File: config.mk
export PLATFORM = ihp-sg13g2
export DESIGN_NAME = maxnet_mem_loader
export DESIGN_NICKNAME = d
export VERILOG_FILES = /design/src/rtl/maxnet_mem_loader.sv
export SDC_FILE = /design/constraint.sdc
export NUM_CORES = 1
export LEC_CHECK = 0
export BUFFER_PORTS_ARGS = -buffer_cell sg13g2_buf_1
export CAP_MARGIN = 10
export CELL_PAD_IN_SITES_DETAIL_PLACEMENT = 2
export CELL_PAD_IN_SITES_GLOBAL_PLACEMENT = 2
export CORE_MARGIN = 24
export CORE_UTILIZATION = 42
export CTS_CLUSTER_DIAMETER = 80
export CTS_CLUSTER_SIZE = 4
export DETAILED_ROUTE_END_ITERATION = 12
export GPL_TIMING_DRIVEN = 1
export PLACE_DENSITY_LB_ADDON = 0.1
export REMOVE_ABC_BUFFERS = 1
export SETUP_SLACK_MARGIN = 0.4
export SLEW_MARGIN = 20
export SYNTH_ARGS = -nofsm -noshare
export SYNTH_HDL_FRONTEND = slang
export SYNTH_SLANG_ARGS = --single-unit
File: constraint.sdc
create_clock -name clk_i -period 36.9 [get_ports clk_i]
set_input_delay 3.69 -clock clk_i [delete_from_list [all_inputs] [get_ports clk_i]]
set_output_delay 3.69 -clock clk_i [all_outputs]
set_load 0.05 [all_outputs]
File: src/rtl/maxnet_mem_loader.sv
// Write-side loader for the Maxnet datapath: fills the W and X banks from a word stream,
// pulses start_o, then holds both banks stable until the datapath reports it has finished.
module maxnet_mem_loader #(
    parameter int unsigned DATA_W = 32,
    parameter int unsigned NX     = 4,
    parameter int unsigned NW     = NX * NX
) (
    input  logic                   clk_i,
    input  logic                   rst_i,
    input  logic                   in_valid_i,
    output logic                   in_ready_o,
    input  logic [DATA_W-1:0]      in_data_i,
    input  logic                   in_last_i,
    input  logic                   reload_w_i,
    input  logic                   engine_done_i,
    output logic [NX*DATA_W-1:0]   x_o,
    output logic [NW*DATA_W-1:0]   w_o,
    output logic                   start_o,
    output logic                   busy_o,
    output logic                   frame_err_o
);

    localparam int unsigned IdxW  = (NW > 1) ? $clog2(NW) : 1;
    localparam int unsigned XIdxW = (NX > 1) ? $clog2(NX) : 1;
    localparam logic [IdxW-1:0] WLast = IdxW'(NW - 1);
    localparam logic [IdxW-1:0] XLast = IdxW'(NX - 1);

    typedef enum logic [1:0] {StLoadW, StLoadX, StStart, StRun} state_e;

    state_e              state_q, state_d;
    logic [IdxW-1:0]     idx_q, idx_d;
    logic                err_q, err_d;
    logic                first_q, first_d;
    logic                in_ready_q, in_ready_d;
    logic [DATA_W-1:0]   w_q [NW];
    logic [DATA_W-1:0]   x_q [NX];
    logic                accept;
    logic                w_we, x_we;

    assign accept = in_valid_i && in_ready_q;

    // State register
    always_ff @(posedge clk_i or posedge rst_i) begin
        if (rst_i) begin
            state_q <= StLoadW;
        end else begin
            state_q <= state_d;
        end
    end

    // Next-state and datapath control
    always_comb begin
        state_d = state_q;
        idx_d   = idx_q;
        err_d   = err_q;
        first_d = 1'b0;
        w_we    = 1'b0;
        x_we    = 1'b0;
        unique case (state_q)
            StLoadW: begin
                if (accept) begin
                    w_we = 1'b1;
                    if (idx_q == WLast) begin
                        idx_d   = '0;
                        state_d = StLoadX;
                        if (!in_last_i) err_d = 1'b1;
                    end else if (in_last_i) begin
                        // Premature end of block: restart the W phase.
                        idx_d = '0;
                        err_d = 1'b1;
                    end else begin
                        idx_d = idx_q + IdxW'(1);
                    end
                end
            end
            StLoadX: begin
                if (accept) begin
                    x_we = 1'b1;
                    if (idx_q == XLast) begin
                        idx_d   = '0;
                        state_d = StStart;
                        if (!in_last_i) err_d = 1'b1;
                    end else if (in_last_i) begin
                        idx_d = '0;
                        err_d = 1'b1;
                    end else begin
                        idx_d = idx_q + IdxW'(1);
                    end
                end
            end
            StStart: begin
                state_d = StRun;
                first_d = 1'b1;
            end
            StRun: begin
                // is_finished is stale on the first RUN cycle, so it is not trusted there.
                if (engine_done_i && !first_q) begin
                    idx_d   = '0;
                    state_d = reload_w_i ? StLoadW : StLoadX;
                end
            end
            default: begin
                state_d = StLoadW;
                idx_d   = '0;
            end
        endcase
        in_ready_d = (state_d == StLoadW) || (state_d == StLoadX);
    end

    // Output decode
    always_comb begin
        start_o = (state_q == StStart);
        busy_o  = (state_q == StStart) || (state_q == StRun);
    end

    always_ff @(posedge clk_i or posedge rst_i) begin
        if (rst_i) begin
            idx_q      <= '0;
            err_q      <= 1'b0;
            first_q    <= 1'b0;
            in_ready_q <= 1'b0;
        end else begin
            idx_q      <= idx_d;
            err_q      <= err_d;
            first_q    <= first_d;
            in_ready_q <= in_ready_d;
        end
    end

    always_ff @(posedge clk_i or posedge rst_i) begin
        if (rst_i) begin
            for (int k = 0; k < int'(NW); k++) w_q[k] <= '0;
        end else if (w_we) begin
            w_q[idx_q] <= in_data_i;
        end
    end

    always_ff @(posedge clk_i or posedge rst_i) begin
        if (rst_i) begin
            for (int k = 0; k < int'(NX); k++) x_q[k] <= '0;
        end else if (x_we) begin
            x_q[idx_q[XIdxW-1:0]] <= in_data_i;
        end
    end

    always_comb begin
        for (int k = 0; k < int'(NW); k++) w_o[k*DATA_W +: DATA_W] = w_q[k];
        for (int k = 0; k < int'(NX); k++) x_o[k*DATA_W +: DATA_W] = x_q[k];
    end

    assign in_ready_o  = in_ready_q;
    assign frame_err_o = err_q;

endmodule
File: ihp-sg13g2_excerpts/config.mk
# From ihp-sg13g2/config.mk (excerpt)
# The design's config.mk overrides what is set with ?=.
export DONT_USE_CELLS += \
sg13g2_lgcp_1 \
sg13g2_sighold \
sg13g2_slgcp_1 \
sg13g2_dfrbp_2
export IO_PLACER_V ?= Metal2
export IO_PLACER_H ?= Metal3
export MIN_ROUTING_LAYER    ?= Metal2
export MAX_ROUTING_LAYER    ?= Metal5
File: ihp-sg13g2_excerpts/tech.lef
# From ihp-sg13g2/lef/sg13g2_tech.lef (excerpt)
LAYER Metal1
  TYPE ROUTING ;
  DIRECTION HORIZONTAL ;
  PITCH 0.42 ;
  WIDTH 0.16 ;
END Metal1
LAYER Metal2
  TYPE ROUTING ;
  DIRECTION VERTICAL ;
  PITCH 0.48 ;
  WIDTH 0.20 ;
END Metal2
LAYER Metal3
  TYPE ROUTING ;
  DIRECTION HORIZONTAL ;
  PITCH 0.42 ;
  WIDTH 0.20 ;
END Metal3
LAYER Metal4
  TYPE ROUTING ;
  DIRECTION VERTICAL ;
  PITCH 0.48 ;
  WIDTH 0.20 ;
END Metal4
LAYER Metal5
  TYPE ROUTING ;
  DIRECTION HORIZONTAL ;
  PITCH 0.42 ;
  WIDTH 0.20 ;
END Metal5
# From ihp-sg13g2/lef/sg13g2_stdcell.lef (excerpt)
SITE CoreSite
  CLASS CORE ;
  SIZE 0.48 BY 3.78 ;
END CoreSite
File: ihp-sg13g2_excerpts/setRC.tcl
# From ihp-sg13g2/setRC.tcl (excerpt)
# kohm/um and pF/um, for estimates until the routed wires are extracted.
set_layer_rc -layer Metal2 -resistance 2.53519E-03 -capacitance 1.69121E-04
set_layer_rc -layer Metal3 -resistance 1.54329E-03 -capacitance 1.82832E-04
set_layer_rc -layer Metal4 -resistance 6.31424E-04 -capacitance 1.66454E-04
set_layer_rc -layer Metal5 -resistance 6.84051E-04 -capacitance 8.57431E-05
set_wire_rc -signal -resistance 2.07259E-03 -capacitance 1.73072E-04
set_wire_rc -clock -resistance 2.48603E-03 -capacitance 1.44812E-04
File: ihp-sg13g2_excerpts/cells.lib
/* An excerpt, not the whole library; the values are those that the flow read. It holds, for a
   selection of cell families, the type with the most total area after synthesis (run 1). It also
   covers part of the worst setup path after synthesis (run 1). Some of that path's arcs have their
   delay table, with only the index points near the path's slews and loads. Of an arc's conditions,
   only those that set its delay on the path are kept. Everything else is left out. */
/* ihp-sg13g2/lib/sg13g2_stdcell_typ_1p20V_25C.lib */
library (sg13g2_stdcell_typ_1p20V_25C) {
  delay_model : table_lookup;
  capacitive_load_unit (1,pf);
  leakage_power_unit : "1pW";
  time_unit : "1ns";
  voltage_unit : "1V";
  nom_temperature : 25;
  nom_voltage : 1.2;
  operating_conditions (sg13g2_stdcell_typ_1p20V_25C) {
    process : 1;
    temperature : 25;
    voltage : 1.2;
  }
  lu_table_template (TIMING_DELAY_7x7ds1) {
    variable_1 : input_net_transition;
    variable_2 : total_output_net_capacitance;
  }
  cell (sg13g2_buf_4) {
    area : 14.5152;
    pin (X) {
      direction : "output";
      function : "A";
      timing () {
        related_pin : "A";
        timing_sense : positive_unate;
        timing_type : combinational;
        cell_fall (TIMING_DELAY_7x7ds1) {
          index_1 ("0.0186, 0.0966");
          index_2 ("0.001, 0.0936");
          values ( \
            "0.0624446, 0.126646", \
            "0.0998451, 0.165055" \
          );
        }
      }
    }
    pin (A) {
      direction : "input";
      capacitance : 0.00370215;
    }
  }
  cell (sg13g2_buf_8) {
    area : 23.5872;
    cell_leakage_power : 692.69;
    pin (X) {
      direction : "output";
      function : "A";
    }
    pin (A) {
      direction : "input";
      capacitance : 0.00856578;
    }
  }
  cell (sg13g2_dfrbpq_1) {
    area : 48.9888;
    cell_leakage_power : 510.516;
    pin (Q) {
      direction : "output";
      function : "IQ";
    }
    pin (CLK) {
      direction : "input";
      capacitance : 0.00276968;
    }
    pin (D) {
      direction : "input";
      capacitance : 0.00141962;
    }
    pin (RESET_B) {
      direction : "input";
      capacitance : 0.00508666;
    }
    ff (IQ,IQN) {
      clear : "RESET_B'";
      clocked_on : "CLK";
      next_state : "D";
    }
  }
  cell (sg13g2_mux2_1) {
    area : 18.144;
    cell_leakage_power : 246.339;
    pin (X) {
      direction : "output";
      function : "(!S*A0)+(S*A1)";
      timing () {
        related_pin : "S";
        timing_sense : negative_unate;
        timing_type : combinational;
        when : "(A0 * !A1)";
        cell_fall (TIMING_DELAY_7x7ds1) {
          index_1 ("0.0186, 0.0966");
          index_2 ("0.001, 0.0234, 0.039");
          values ( \
            "0.138607, 0.204684, 0.240811", \
            "0.171992, 0.237997, 0.274246" \
          );
        }
      }
    }
    pin (A0) {
      direction : "input";
      capacitance : 0.00278055;
    }
    pin (A1) {
      direction : "input";
      capacitance : 0.00288461;
    }
    pin (S) {
      direction : "input";
      capacitance : 0.00505031;
    }
  }
  cell (sg13g2_nor3_2) {
    area : 16.3296;
    cell_leakage_power : 185.71;
    pin (Y) {
      direction : "output";
      function : "!(A+B+C)";
      timing () {
        related_pin : "B";
        timing_sense : negative_unate;
        timing_type : combinational;
        cell_rise (TIMING_DELAY_7x7ds1) {
          index_1 ("0.0186, 0.0966, 0.174");
          index_2 ("0.001, 0.0468, 0.078");
          values ( \
            "0.0646975, 0.269395, 0.406645", \
            "0.0892436, 0.298488, 0.43628", \
            "0.103805, 0.324675, 0.46273" \
          );
        }
      }
    }
    pin (A) {
      direction : "input";
      capacitance : 0.00575969;
    }
    pin (B) {
      direction : "input";
      capacitance : 0.0057518;
    }
    pin (C) {
      direction : "input";
      capacitance : 0.00557185;
    }
  }
  cell (sg13g2_or2_1) {
    area : 9.072;
    pin (X) {
      direction : "output";
      function : "(A+B)";
      timing () {
        related_pin : "B";
        timing_sense : positive_unate;
        timing_type : combinational;
        cell_fall (TIMING_DELAY_7x7ds1) {
          index_1 ("0.0186, 0.0966");
          index_2 ("0.001, 0.0234");
          values ( \
            "0.0860163, 0.150795", \
            "0.117977, 0.183621" \
          );
        }
      }
    }
    pin (A) {
      direction : "input";
      capacitance : 0.00246875;
    }
    pin (B) {
      direction : "input";
      capacitance : 0.00229712;
    }
  }
}
# After elaboration in Yosys (flattened, before gate mapping)
# Cells that the tools add are included.
# W data, S select, Z words.
[totals]
regBits = 649
input_bits = 38
output_inout_bits = 644
elab_cells = 85
[classes]
addsub = 1
n_lt_le_gt_ge = 4
eq_ne = 9
n_mux = 31
bitwise = 2
reduce_logical = 13
[op_table]
columns = ["operator", "n"]
rows = [
  ["$bwmux W512", 1],
  ["$bwmux W128", 1],
  ["$demux W32 S4", 1],
  ["$demux W32 S2", 1],
  ["$mux W32", 2],
  ["$mux W4", 6],
  ["$pmux W4 S3", 1],
  ["$mux W1", 11],
  ["$mux W2", 5],
  ["$pmux W2 S4", 1],
  ["$ne A2 B2 Y1 const B", 3],
  ["$ge A5 B5 Y1 const B", 1],
  ["$lt A5 B1 Y1 const B", 1],
  ["$not A4 Y5", 1],
  ["$add A4 B1 Y4 const B", 1],
  ["$eq A2 B1 Y1 const B", 2],
  ["$eq A2 B2 Y1 const B", 2],
  ["$eq A4 B2 Y1 const B", 1],
  ["$eq A4 B4 Y1 const B", 1],
  ["$logic_and A1 B1 Y1", 4],
  ["$logic_not A2 Y1", 2],
  ["$reduce_and A4 Y1", 1],
  ["$ge A3 B3 Y1 const B", 1],
  ["$lt A3 B1 Y1 const B", 1],
  ["7 further kinds", 8],
]

# Longest topological paths before layout
# Gate-level depths: netlist (run 1).
[depth]
ltp_word = 6
ltp_mapped = 8
mapped_depth_nobuf = 4

# Worst setup path after synthesis (run 1)
# Ideal clock, no wire load.
[synth_path]
path_type = "input-to-reg"
startpoint = "input in_valid_i"
endpoint = "register w_q, in the netlist w_o[224]"
setup_time_ns = 0.123
arrival_time_ns = 4.570
required_time_ns = 36.777
slack_ns = 32.207
path_stages = 7
n_path_buf = 3
cell_sequence = "nand3_1 > buf_2 > or2_1 > buf_4 > nor3_2 > buf_8 > mux2_1"
[synth_via]
elab_chain_len = 3
[synth_rtl]
columns = ["item", "line", "source"]
rows = [
  ["start, declared", "10", "input logic in_valid_i,"],
  ["$logic_and A1 B1 Y1", "40", "assign accept = in_valid_i && in_ready_q;"],
  ["$mux W1", "61", "if (accept) begin"],
  ["$mux W1", "59", "unique case (state_q)"],
  ["end signal, assigned by index", "134", "w_q[idx_q] <= in_data_i;"],
  ["end, declared", "35", "logic [DATA_W-1:0] w_q [NW];"],
]
# Every way passes these cells.
# A chain may end at the register's enable or synchronous reset.

# Final worst setup path (run 1)
[layout_path]
startpoint = "input in_valid_i"
endpoint = "register w_q, in the netlist w_o[230]"
# Same word-level chain as after synthesis.

# Use of the excerpt's cells after synthesis (run 1)
[synth_cells_by_type]
columns = ["cell_type", "n", "area_um2"]
rows = [
  ["dfrbpq_1", 649, 31793.7],
  ["mux2_1", 643, 11666.6],
  ["buf_8", 33, 778.4],
  ["buf_4", 20, 290.3],
  ["nor3_2", 7, 114.3],
  ["or2_1", 4, 36.3],
  ["types not in the excerpt (20)", 151, 1288.2],
  ["all cells", 1507, 45967.8],
]

# Slew, load and delay along the worst setup path after synthesis (run 1)
# Ideal clock, no wire load.
[synth_path_start]
path_type = "input-to-reg"
port_arrival_ns = 3.6900
[synth_path_arcs]
columns = ["cell_type", "pins", "edges", "in_slew_ns", "output_load_pF", "cell_delay_ns"]
rows = [
  ["nand3_1", "A to Y", "rise to fall", 0.0000, 0.0026, 0.0472],
  ["buf_2", "A to X", "fall to fall", 0.0758, 0.0149, 0.1067],
  ["or2_1", "B to X", "fall to fall", 0.0375, 0.0036, 0.1011],
  ["buf_4", "A to X", "fall to fall", 0.0299, 0.0250, 0.0845],
  ["nor3_2", "B to Y", "fall to rise", 0.0342, 0.0363, 0.2282],
  ["buf_8", "A to X", "rise to rise", 0.2620, 0.0510, 0.1595],
  ["mux2_1", "S to X", "rise to fall", 0.0484, 0.0014, 0.1526],
]
[synth_path_end]
arrival_time_ns = 4.5699
required_time_ns = 36.7766
slack_ns = 32.2068

==> summary.txt, run 1 <==
Status = finished, violations left
Failing checks = fanout limit
Final setup violation count = 0
Post-cts hold buffer count = 0
Global-route wire length before repair = 186 mm
Vias in the first global route = 18600
# nets final = 2559
RSZ-0062 raised after global routing = false
Area Overhead vs Synth = 32.3%
PD cells = 48.1 nW/um^2
Critical Path Sink Type = register
Largest cells by area after synthesis = dfrbpq_1 69%, mux2_1 25%, buf_8 1.7%, buf_1 1.1%, buf_4 0.63%
Final wirelength = 136 mm
Clk sinks = 649
Drt wl/cell = 53.8 microns
Crit path cell chain = buf_1 -> nand3_1 -> or2_1 -> nor3_2 -> buf_1 -> buf_1 -> mux2_1
GP Congestion = 0.613
Core Region = 108000 sq um
Hold path cells = 1
Die height = 379 microns
Detailed-route via count = 16400
Area post-placement = 51100 sq um
PnR Total Power = 2.93 mW
Post-Place Worst Slack = 31100 ps
Compound-Gate Fraction of Synth Area = 0.272%
CTS H-tree lvls = 5
Final Worst Setup Slack = 31540 ps
Starting Density = 42.8%
# IOs = 682
Dpl cells = 2307
Die W = 379 microns
Slowest CP cell = buf_1
# diodes = 0
Total global-route track usage = 12.0%
CP Launch Point = in_valid_i
Mux cell area share after synthesis = 25.4%
Clock Path Buffers = 4
Worst Hold Slack = 311 ps
CP arrival = 5640 ps
Total congestion overflow = 0
Vias/cell = 6.49
WS Path Type = input port to register
Total negative slack = 0 ps
Fin util = 56.6%
Post-synthesis sequential area ratio = 69.2%
Site Rows = 86
Main combinational cell family by area after synthesis = multiplexers
Tap cells = 0
Worst Setup Start Kind = input port
Pins Over Slew Limit = 0
R2r startpoint = state_q[0]
Layout filler cell count = 5533
XOR/XNOR Fraction of Synth Area = 0%
Max-fanout violation count = 1
Root buf cell = buf_16
Bufs and invs on worst path = 3
Initial DRC count = 711
Total CTS buffers = 212
Dominant cell type by area after synthesis = dfrbpq_1
CTS resizes = 0
ANT nets after route = 0
CP peak stage delay = 410 ps
Clock transition at path regs = 20 ps
Worst Max-Slew Pin Slew = 709 ps
Final instance area = 60800 sq um
CTS tree = built
Synth top area share = 69.2%
Cells after Synth = 1507
Cell variety after synth = 26
Cell mode on critical path = buf_1
Max Freq = 0.186 GHz
Final hold violations = 0
Die area = 144000 sq um
Share of cells above drive strength 1 = 9.15%
Worst Skew = 8.71 ps
Top FF cell, synth = dfrbpq_1
Slew margin rel. = 71.7%
CP delay by family, top = buffers and inverters
Min-Delay Path Class = register to register
Setup repair bufs after CTS = 0
Yosys warns = 1
Mapped Area = 46000 sq um
Dpl hpwl = 106 mm
Critical Path RT = 37180 ps
Synth Area per Inst = 30.5 sq um
Crit path depth = 7
Largest net degree at the start of global routing = 17
PortBufs = 681
Finished Layout Cells = 2524
First-pass iteration count of the detailed router = 4
Yosys reg bits = 649
Tcrit/Tclk final = 14.5%
Worst R2R Path Depth = 6
Post-synthesis simple-gate area fraction = 1.29%
Critical Path Fanout Max = 8
# DRC = 0
Hold path startpoint = w_o[401]
Worst-skew pair later-pin latency = 410 ps
Max-cap violations = 0
Peak VDD IR = 429 uV
Leak = 3440 nW
Tmin final = 5360 ps
Initial antenna violation count = 0
## final timing paths
| path | end | slack [ps] |
|---|---|---|
| max reg2reg | x_o[6] | 34620 |
| min in group asynchronous | x_o[27] | 3860 |
| max in group asynchronous | w_o[234] | 31610 |
| min reg2reg | w_o[401] | 310 |
| max | w_o[230] | 31540 |
| min | w_o[401] | 310 |
## sequential cells by signal, indices dropped and copies added (netlist names)
| name | cells |
|---|---|
| state_q | 2 |
| x_o | 128 |
| first_q | 1 |
| frame_err_o | 1 |
| in_ready_o | 1 |
| idx_q | 4 |
| w_o | 512 |
## worst register-to-register path, stage by stage, from the launching register on
cell and delay, ps:
dfrbpq_1 180, buf_1 200, inv_1 210, nor4_2 610
buf_1 350, buf_1 370, mux2_1 240
## layout make-up
type | instances | area, sq um | share of cell area, %
flip-flops and latches | 649 | 31800 | 52.3
repair buffers | 943 | 6840 | 11.3
clock inverters | 2 | 12.7 | 0.0209
multi-input cells | 709 | 12400 | 20.4
clock buffers | 215 | 9750 | 16.0
inverters | 6 | 32.7 | 0.0537
## cells in the final DEF (no fill, tap or decap)
master	instances
buf_1	943
dfrbpq_1	649
mux2_1	643
buf_16	215
o21ai_1	9
inv_1	7
nand2_1	7
nor3_2	7
nor2_2	5
nand3_1	4
or2_1	4
or3_1	3
nor4_1	3
nand2b_1	3
nor2_1	3
nand3b_1	3
nor3_1	3
nor2b_1	2
a21oi_1	2
or4_1	2
nor4_2	2
a21o_1	2
and2_1	1
nand2b_2	1
inv_2	1
## cell families (layout without fill, tap and decap cells)
family                 count (synthesis)  after routing
flip-flops                           649            649
multiplexers                         643            643
buffers and inverters                149           1166
AND/OR/NAND/NOR                       53             53
AO/OA/AOI/OAI                         13             13
## power by group
part / total [mW] / internal (mW) / switching [mW]
sequential: 1.24 / 1.17 / 0.0674
clock: 1.14 / 0.844 / 0.297
combinational: 0.544 / 0.150 / 0.394
## Yosys cell counts, types with 4 or more instances
cell	instances
buf_1	70
buf_2	20
buf_4	20
buf_8	33
dfrbpq_1	649
inv_1	6
mux2_1	643
nand2_1	7
nand3_1	4
nor2_2	5
nor3_2	7
o21ai_1	9
or2_1	4
## metal layers
layer / vias to the layer above / global-route usage (%) / share of wire [%] / wire (microns)
Metal1: 7889 / - / - / -
Metal2: 8350 / 28.7 / 52 / 71000
Metal3: 143 / 20.0 / 47 / 63300
Metal4: 2 / 0.229 / 1.2 / 1610
Metal5: - / 0 / 0.0015 / 2
Power figures use the tool's default switching activity.
==> inputs of run 2 (changes only) <==
Settings changed: CORE_UTILIZATION 42 to 36.
Clock period 36.9 ns to 4.6 ns, I/O delays scaled along.
==> summary.txt, run 2 (synthesis results as in run 1) <==
Failing checks = fanout limit
Worst-skew pair later-pin latency = 410 ps
Dpl hpwl = 111 mm
PortBufs = 681
Total CTS buffers = 212
Gate power share = 18.5%
Max reg flops = 512
Worst R2R Path Depth = 6
CTS tree = built
PD cells = 386 nW/um^2
Post-cts hold buffer count = 0
Pins Over Slew Limit = 0
# nets final = 2566
Switch share = 26.0%
Critical Path RT = 4880 ps
Hold path cells = 2
Seq pwr share = 42.4%
RSZ-0062 raised after global routing = false
Initial DRC count = 598
Peak VDD IR = 4160 uV
Final wirelength = 141 mm
Die W = 405 microns
# IOs = 682
Die area = 164000 sq um
Metal3 WL post-DR = 68.9 mm
Most common cell after layout, fill and taps aside = buf_1
Area Overhead vs Synth = 32.5%
Clock Path Buffers = 4
Share of cells above drive strength 1 = 9.48%
Min-Delay Path Class = input port to register
Worst Hold Slack = 277 ps
Tap cells = 0
WL Metal4 = 759 microns
Final hold violations = 0
Max Freq = 0.444 GHz
Root buf cell = buf_16
Setup repair bufs after CTS = 0
Detailed-route via count = 16300
Max-fanout violation count = 1
Status = finished, violations left
Site Rows = 93
Vias in the first global route = 18600
Global-route wire length before repair = 193 mm
Starting Density = 36.6%
Power Internal = 17.4 mW
Drt wl/cell = 55.9 microns
Initial antenna violation count = 0
Critical Path Fanout Max = 8
GP Congestion = 0.612
Clock power frac = 39.1%
ANT nets after route = 0
WS Path Type = register to register
PnR Total Power = 23.5 mW
Final Worst Setup Slack = 2350 ps
R2R Path End = w_o[293]
Worst Skew = 13.0 ps
Total congestion overflow = 0
# diodes = 0
Total global-route track usage = 11.0%
Fin util = 48.5%
Most frequent cells in the layout = 941 x buf_1, 649 x dfrbpq_1, 643 x mux2_1
Clock transition at path regs = 20 ps
Slew margin rel. = 67.6%
Tmin final = 2250 ps
Final setup violation count = 0
CTS resizes = 0
Worst Max-Slew Pin Slew = 812 ps
# DRC = 0
Vias/cell = 6.45
Max-cap violations = 0
Worst Setup Start Kind = register
Leak = 4550 nW
Core Region = 126000 sq um
Largest net degree at the start of global routing = 17
R2r startpoint = idx_q[1]
Hold path startpoint = in_data_i[13]
Die height = 405 microns
Hold worst-path end = w_o[269]
CP arrival = 2530 ps
Flop-to-flop setup slack = 2350 ps
Tcrit/Tclk final = 49.0%
First-pass iteration count of the detailed router = 4
Critical Path Sink Type = register
WL Metal2 = 71.8 mm
Post-Place Worst Slack = 2030 ps
Total negative slack = 0 ps
Layout filler cell count = 7030
CTS H-tree lvls = 5
P_sw = 6.10 mW
Clk sinks = 649
-- run 2: cell count changes in the layout (fill, tap and decap cells not counted), sizes merged --
cell / previous run / this run
buf: 1158 / 1165
-- run 2: power by group through the flow --
| stage | logic (mW) | registers (mW) | clock network [mW] |
|---|---|---|---|
| 5_1_grt | 4.57 | 10.1 | 9.47 |
| 3_5_place_dp | 4.39 | 10.0 | 0 |
| 2_1_floorplan | 1.07 | 12.1 | 0 |
| 4_1_cts | 4.40 | 9.96 | 9.21 |
| 3_3_place_gp | 4.35 | 10.0 | 0 |
| 6_report | 4.34 | 9.96 | 9.18 |
-- run 2: stage by stage --
step,cell area (sq um),cells
after floorplan,44200,1364
after global placement,51100,2314
after detailed placement,51100,2314
after CTS,60900,2531
after global routing,60900,2531
final,60900,2531
-- run 2: worst max path at each step --
stage | start | to | slack [ps]
finish | idx_q[1] | w_o[293] | 2350
global route | idx_q[1] | w_o[293] | 2210
CTS | idx_q[1] | w_o[303] | 2260
detailed placement | in_valid_i | w_o[303] | 2030
global placement | in_valid_i | w_o[303] | 2060
floorplan | rst_i | first_q | -6950
-- run 2: worst max-delay path, stage by stage, from the launching register on --
cell and delay (ps):
dfrbpq_1 230, nand3b_1 190, or2_1 230, nor3_2 520, buf_1 420, buf_1 310
mux2_1 220
-- run 2: routing by layer --
metal | GRT usage (%) | share of wire, %
Metal2 | 25.1 | 51
Metal3 | 19.3 | 49
Metal4 | 0 | 0.54
Metal5 | 0 | 0.0028
-- run 2: layout make-up --
cell class                      count  area (sq um)  area share, %
Inverter                            6          32.7         0.0536
Sequential cell                   649         31800           52.2
Clock inverter                      2          12.7         0.0209
Timing Repair Buffer              950          6920           11.4
Clock buffer                      215          9750           16.0
Multi-Input combinational cell    709         12400           20.3
==> inputs of run 3 (changes only) <==
Settings changed: CORE_UTILIZATION 36 to 39.
Clock period 4.6 ns to 2.4 ns, I/O delays scaled along.
==> summary.txt, run 3 (synthesis results as in run 1) <==
Status = finished, violations left
Failing checks = fanout limit
Hold worst-path end = w_o[465]
WL Metal4 = 942 microns
# IOs = 682
Initial DRC count = 795
Metal3 WL post-DR = 64.6 mm
Final hold violations = 0
Total global-route track usage = 11.6%
R2r startpoint = idx_q[1]
Tcrit/Tclk final = 75.5%
Fin util = 52.8%
Root buf cell = buf_16
R2R Path End = w_o[196]
Critical Path Fanout Max = 8
Critical Path RT = 2670 ps
Slew margin rel. = 80.5%
Largest net degree at the start of global routing = 17
Worst Setup Start Kind = register
Seq pwr share = 42.3%
Post-Place Worst Slack = 487 ps
Core Region = 117000 sq um
Clk sinks = 649
Max reg flops = 512
Min-Delay Path Class = input port to register
Die area = 153000 sq um
Clock transition at path regs = 20 ps
Tap cells = 0
Site Rows = 90
Clock power frac = 39.0%
Worst-skew pair later-pin latency = 400 ps
First-pass iteration count of the detailed router = 4
WS Path Type = register to register
Setup repair bufs after CTS = 0
Max-cap violations = 0
Flop-to-flop setup slack = 590 ps
PortBufs = 681
# diodes = 0
Global-route wire length before repair = 191 mm
ANT nets after route = 0
Detailed-route via count = 16500
CP arrival = 2080 ps
RSZ-0062 raised after global routing = false
Total negative slack = 0 ps
Area post-placement = 51900 sq um
# DRC = 0
Total CTS buffers = 212
Dpl hpwl = 110 mm
Die W = 391 microns
Hold path cells = 2
Switch share = 25.9%
WL Metal2 = 74.6 mm
Tmin final = 1810 ps
# nets final = 2598
Final Worst Setup Slack = 587 ps
Worst Max-Slew Pin Slew = 488 ps
Final wirelength = 140 mm
Leak = 3980 nW
CTS H-tree lvls = 5
Peak VDD IR = 10800 uV
Most common cell after layout, fill and taps aside = buf_1
CTS tree = built
Share of cells above drive strength 1 = 12.3%
CTS resizes = 0
Max Freq = 0.552 GHz
Pins Over Slew Limit = 0
PD cells = 731 nW/um^2
GP Congestion = 0.611
Clock Path Buffers = 4
Vias in the first global route = 18500
Final setup violation count = 0
Worst Skew = 12.5 ps
Total congestion overflow = 0
Max-fanout violation count = 1
Critical Path Sink Type = register
Starting Density = 39.4%
Initial antenna violation count = 0
Power Internal = 33.4 mW
Worst Hold Slack = 76.8 ps
Area Overhead vs Synth = 34.1%
Post-cts hold buffer count = 0
Final instance area = 61600 sq um
Die height = 391 microns
Hold path startpoint = in_data_i[17]
Vias/cell = 6.44
Drt wl/cell = 54.7 microns
Most frequent cells in the layout = 897 x buf_1, 649 x dfrbpq_1, 643 x mux2_1
P_sw = 11.7 mW
Gate power share = 18.6%
Worst R2R Path Depth = 5
-- run 3: cell types whose count changed in the layout (fill, tap and decap cells not counted), sizes merged --
cell  delta
buf     +32
-- run 3: final cells by class --
class                           count  area [sq um]
Clock inverter                      2          12.7
Timing Repair Buffer              982          7650
Inverter                            6          32.7
Sequential cell                   649         31800
Multi-Input combinational cell    709         12400
Clock buffer                      215          9750
Fill cell                        6254         55100
-- run 3: metrics by stage --
| step | total power [mW] | instances |
|---|---|---|
| floorplan | 25.2 | 1364 |
| global placement | 27.5 | 2346 |
| detailed placement | 27.6 | 2346 |
| CTS | 45.2 | 2563 |
| global route | 46.2 | 2563 |
| finish | 45.0 | 2563 |
-- run 3: worst max-delay path, cell delays in order, from the launching register on --
cell,delay (ps)
dfrbpq_1,230
nand3_1,220
nor4_2,230
nand3_1,450
buf_1,340
mux2_1,210
-- run 3: power groups by stage --
stage                     Clock [mW]  Combinational (mW)  Sequential [mW]
final                           17.6                8.39             19.1
after global routing            18.1                8.81             19.2
after detailed placement           0                8.48             19.1
after floorplan                    0                2.05             23.2
after global placement             0                8.40             19.1
after CTS                       17.6                8.52             19.1
-- run 3: how the worst max path moves through the flow --
| stage | from | end | slack [ps] | cells after the start |
|---|---|---|---|---|
| finish | idx_q[1] | w_o[196] | 590 | 5 |
| global route | idx_q[1] | w_o[196] | 440 | 5 |
| global placement | in_valid_i | w_o[213] | 550 | 6 |
| detailed placement | in_valid_i | w_o[196] | 490 | 6 |
| CTS | idx_q[1] | w_o[196] | 550 | 5 |
| floorplan | rst_i | first_q | -8930 | 1 |
-- run 3: layer usage --
layer / track usage [%] / vias up / share of wire [%]
Metal1: - / 8002 / -
Metal2: 28.0 / 8378 / 53
Metal3: 19.2 / 115 / 46
Metal5: 0 / - / 0.041
Metal4: 0.0791 / 4 / 0.67
